[src/rtl/round_access_ctrl.sv]
// Consumer-side access controller for the round timer: sequences reload/enable,
// steps the Morse ROM address, judges player symbols and keeps score and misses.
module round_access_ctrl #(
    parameter int ADDR_W    = 5,
    parameter int MAX_MISS  = 3,
    parameter int SCORE_MAX = 9
) (
    input  logic              clk,
    input  logic              rst,
    input  logic              start,
    input  logic              sym_valid,
    input  logic              sym_match,
    input  logic              last_sym,
    input  logic              TimeOut,
    output logic              timer_enable,
    output logic              timer_reconfig,
    output logic [ADDR_W-1:0] rom_addr,
    output logic [3:0]        score,
    output logic [1:0]        misses,
    output logic              win,
    output logic              lose
);

    typedef enum logic [2:0] {
        IDLE,
        LOAD,
        PLAY,
        WIN,
        LOSE
    } state_t;

    localparam logic [1:0]        MISS_LIMIT = 2'(MAX_MISS);
    localparam logic [3:0]        SCORE_TOP  = 4'(SCORE_MAX);
    localparam logic [ADDR_W-1:0] ADDR_ONE   = ADDR_W'(1);

    state_t state;

    // NOTE: the reset branch lives inside the clocked block, so reset is synchronous;
    // all state and outputs use non-blocking assignments so every output is registered.
    always_ff @(posedge clk) begin
        if (!rst) begin
            state          <= IDLE;
            timer_enable   <= 1'b0;
            timer_reconfig <= 1'b0;
            rom_addr       <= '0;
            score          <= '0;
            misses         <= '0;
            win            <= 1'b0;
            lose           <= 1'b0;
        end else begin
            case (state)
                IDLE, WIN, LOSE: begin
                    if (start) begin
                        state          <= LOAD;
                        timer_reconfig <= 1'b1;
                        timer_enable   <= 1'b0;
                        misses         <= '0;
                        win            <= 1'b0;
                        lose           <= 1'b0;
                        // A lost game restarts from the first word with a clean score.
                        if (state == LOSE) begin
                            rom_addr <= '0;
                            score    <= '0;
                        end
                    end
                end

                LOAD: begin
                    state          <= PLAY;
                    timer_reconfig <= 1'b0;
                    timer_enable   <= 1'b1;
                    misses         <= '0;
                end

                PLAY: begin
                    if (TimeOut) begin
                        state        <= LOSE;
                        timer_enable <= 1'b0;
                        lose         <= 1'b1;
                    end else if (sym_valid && sym_match) begin
                        rom_addr <= rom_addr + ADDR_ONE;
                        if (last_sym) begin
                            state        <= WIN;
                            timer_enable <= 1'b0;
                            win          <= 1'b1;
                            if (score < SCORE_TOP) begin
                                score <= score + 4'd1;
                            end
                        end
                    end else if (sym_valid) begin
                        misses <= misses + 2'd1;
                        if (misses + 2'd1 == MISS_LIMIT) begin
                            state        <= LOSE;
                            timer_enable <= 1'b0;
                            lose         <= 1'b1;
                        end
                    end
                end

                default: begin
                    state          <= IDLE;
                    timer_enable   <= 1'b0;
                    timer_reconfig <= 1'b0;
                    win            <= 1'b0;
                    lose           <= 1'b0;
                end
            endcase
        end
    end

endmodule

[config.mk]
export PLATFORM = asap7
export DESIGN_NAME = round_access_ctrl
export DESIGN_NICKNAME = d
export VERILOG_FILES = /design/src/rtl/round_access_ctrl.sv
export SDC_FILE = /design/constraint.sdc
export NUM_CORES = 1
export LEC_CHECK = 0
export BUFFER_PORTS_ARGS = -buffer_cell BUFx4_ASAP7_75t_R
export CORE_UTILIZATION = 55
export CORNER = BC
export DETAILED_ROUTE_END_ITERATION = 8
export PLACE_DENSITY = 0.88
export SLEW_MARGIN = 25
export SYNTH_ARGS = -nofsm -noshare
export SYNTH_HDL_FRONTEND = slang
export SYNTH_SLANG_ARGS = --single-unit
[constraint.sdc]
# times in ps, capacitances in fF
create_clock -name clk -period 450 [get_ports clk]
set_input_delay 90 -clock clk [delete_from_list [all_inputs] [get_ports clk]]
set_output_delay 90 -clock clk [all_outputs]
set_load 5 [all_outputs]
==> flow_metrics.env <==
export IMPL_status="completed"
export IMPL_power_density_mw_per_mm2=10640
export IMPL_synth_area_um2=16.08
export IMPL_cts_buffers=3
export IMPL_clk_pin_slew_worst_paths_ps=21
export IMPL_cp_required_ps=360
export IMPL_cts_max_level=1
export IMPL_clock_sinks=18
export IMPL_firstDrtPassIters=2
export IMPL_crit_fanout=6
export IMPL_cts_resized=0
export IMPL_hpwl_um=236.1
export IMPL_grt_first_pass_wirelength_um=513
export IMPL_syn_mean_instance_area_um2=0.1218
export IMPL_rsz0062_at_grt="no"
export IMPL_fmax_mhz=4577
export IMPL_start_util_pct=58.64
export IMPL_mostFrequentLayoutCells="INVx1 (23), BUFx4 (21), DFFHQNx1 (18)"
export IMPL_ant_nets=0
export IMPL_grt_ovfl_total=0
export IMPL_critical_path_top_delay_family="flip-flops"
export IMPL_slowest_stage="DFFHQNx1"
export IMPL_syn2layout_area_growth_pct=17.86
export IMPL_num_io_pins=22
export IMPL_cp_num_buf_inv=2
export IMPL_rows=19
export IMPL_coreArea_um2=27.43
export IMPL_slew_headroom_pct=78.24
export IMPL_crit_path_end_kind="output port"
export IMPL_hold_path_class="reg -> reg"
export IMPL_root_buffer="BUFx2"
export IMPL_postCtsHoldBufs=0
export IMPL_drive_gt1_share_pct=40.40
export IMPL_timing_final_crit_share_pct=48.55
export IMPL_cts_setup_buffers=0
export IMPL_whs_ps=36.52
export IMPL_finalHoldViolCount=0
export IMPL_cts_tree="built"
export IMPL_yosys_cell_types_count=34
export IMPL_ys_ff_latch=18
export IMPL_ir_drop_uv=4484
export IMPL_grt_max_degree=16
export IMPL_port_buffers=21
export IMPL_drtIter0Drc=24
export IMPL_nets=160
export IMPL_final_common_cell="INVx1"
export IMPL_synth_cells=132
export IMPL_yosys_warnings=1
export IMPL_max_stage_delay_ps=51
export IMPL_fill_cells=152
export IMPL_grt_pass1_vias=1173
export IMPL_worst_pin_slew_ps=69.63
export IMPL_wire_per_inst_um=1.582
export IMPL_worst_setup_path_start_kind="flop"
export IMPL_p_leak_nw=12.54
export IMPL_setup_tns_ps=0
export IMPL_maxSlewViolCount=0
export IMPL_clockBufferDepth=2
export IMPL_synthesis_nets=139
export IMPL_drc=0
export IMPL_gp_routability_congestion=0.4892
export IMPL_die_h_um=7.407
export IMPL_track_usage_pct=7.453
export IMPL_crit_chain="INVx1 -> BUFx4"
export IMPL_skew_ps=3.109
export IMPL_die_area_um2=54.86
export IMPL_wirelength_um=299
export IMPL_clock_latency_ps=33
export IMPL_worstPathArrival_ps=128
export IMPL_seq_area_frac_synth_pct=32.64
export IMPL_fin_crit_ps=218.5
export IMPL_setup_viol=0
export IMPL_route_vias_total=1252
export IMPL_die_x_um=7.407
export IMPL_via_per_inst=6.624
export IMPL_maxCapViolations=0
export IMPL_antenna_cells=0
export IMPL_crit_type="reg -> out"
==> layout make-up <==
class | instances | area, um2 | area share [%]
clock buffers | 3 | 0.2187 | 1.154
repair buffers | 21 | 2.143 | 11.31
multi-input cells | 83 | 8.996 | 47.46
inverters | 26 | 1.239 | 6.538
flip-flops and latches | 18 | 5.249 | 27.69
well taps | 38 | 1.108 | 5.846
==> cells by family after synthesis <==
logic type | count (synthesis) | share of synthesized area [%]
compound gates | 36 | 25.02
xor+xnor | 3 | 3.173
buf+inv | 31 | 11.42
flops | 18 | 32.64
simple gates | 44 | 27.74
==> synth_stat cells (all sizes together) <==
master	number	area, um2
AND5	3	0.5249
NOR2	3	0.2624
OR2	1	0.08748
INV	26	1.239
BUF	5	0.5978
AO221	2	0.2916
OAI21	1	0.1166
DFFHQN	18	5.249
OR3	5	0.4520
OR4	2	0.2041
OA33	1	0.1458
AO21	6	0.5249
OA22	1	0.1458
AND4	5	0.5103
NAND2	5	0.4374
XNOR2	3	0.5103
AOI21	4	0.4666
OA211	8	0.9331
OR5	1	0.1166
AND2	9	0.9040
AO32	2	0.2333
OA21	10	1.021
NOR3	1	0.1604
AND3	9	0.8019
OAI22	1	0.1458
==> per-stage QoR <==
step / utilization [%] / setup WS, ps / power (mW) / cells / instance area [um2]
5_1_grt: 69.11 / 227.2 / 0.2081 / 189 / 18.95
2_1_floorplan: - / 238.2 / 0.1701 / 132 / 16.08
6_report: 69.11 / 231.5 / 0.2017 / 189 / 18.95
4_1_cts: 69.11 / 231.4 / 0.2020 / 189 / 18.95
3_3_place_gp: 68.31 / 215.9 / 0.1754 / 186 / 18.74
3_5_place_dp: 68.31 / 213.7 / 0.1766 / 186 / 18.74
==> path summary, 6_finish.rpt <==
check / start / endpoint / slack (ps) / cells past startpoint
setup / recovery: score[0] / score[0] / 232 / 2
hold / removal: lose / lose / 37 / 1
setup reg to reg: state[1] / state[0] / 245 / 5
hold reg to reg: lose / lose / 37 / 1
==> sequential cells by signal, summed over array words and instances (netlist names) <==
signal / flops
timer_enable: 1
score: 4
lose: 1
rom_addr: 5
win: 1
misses: 2
state: 3
timer_reconfig: 1
==> where the power goes <==
part / total (mW) / internal, mW / switching [mW]
combinational: 0.0870 / 0.0422 / 0.0448
clock: 0.0270 / 0.00914 / 0.0179
sequential: 0.0877 / 0.0731 / 0.0146
total: 0.202 / 0.124 / 0.0772
==> routing by layer <==
layer	up-vias	share of wire (%)	GRT usage [%]	wire length (um)
M2	655	36	16.16	109
M4	16	11	2.713	32
M3	83	48	15.05	144
M5	0	4.3	2.447	13
M1	498	-	-	-
M7	-	0	0	0
M6	0	0	0	0
Note: power is estimated with default switching activity, not from simulation.
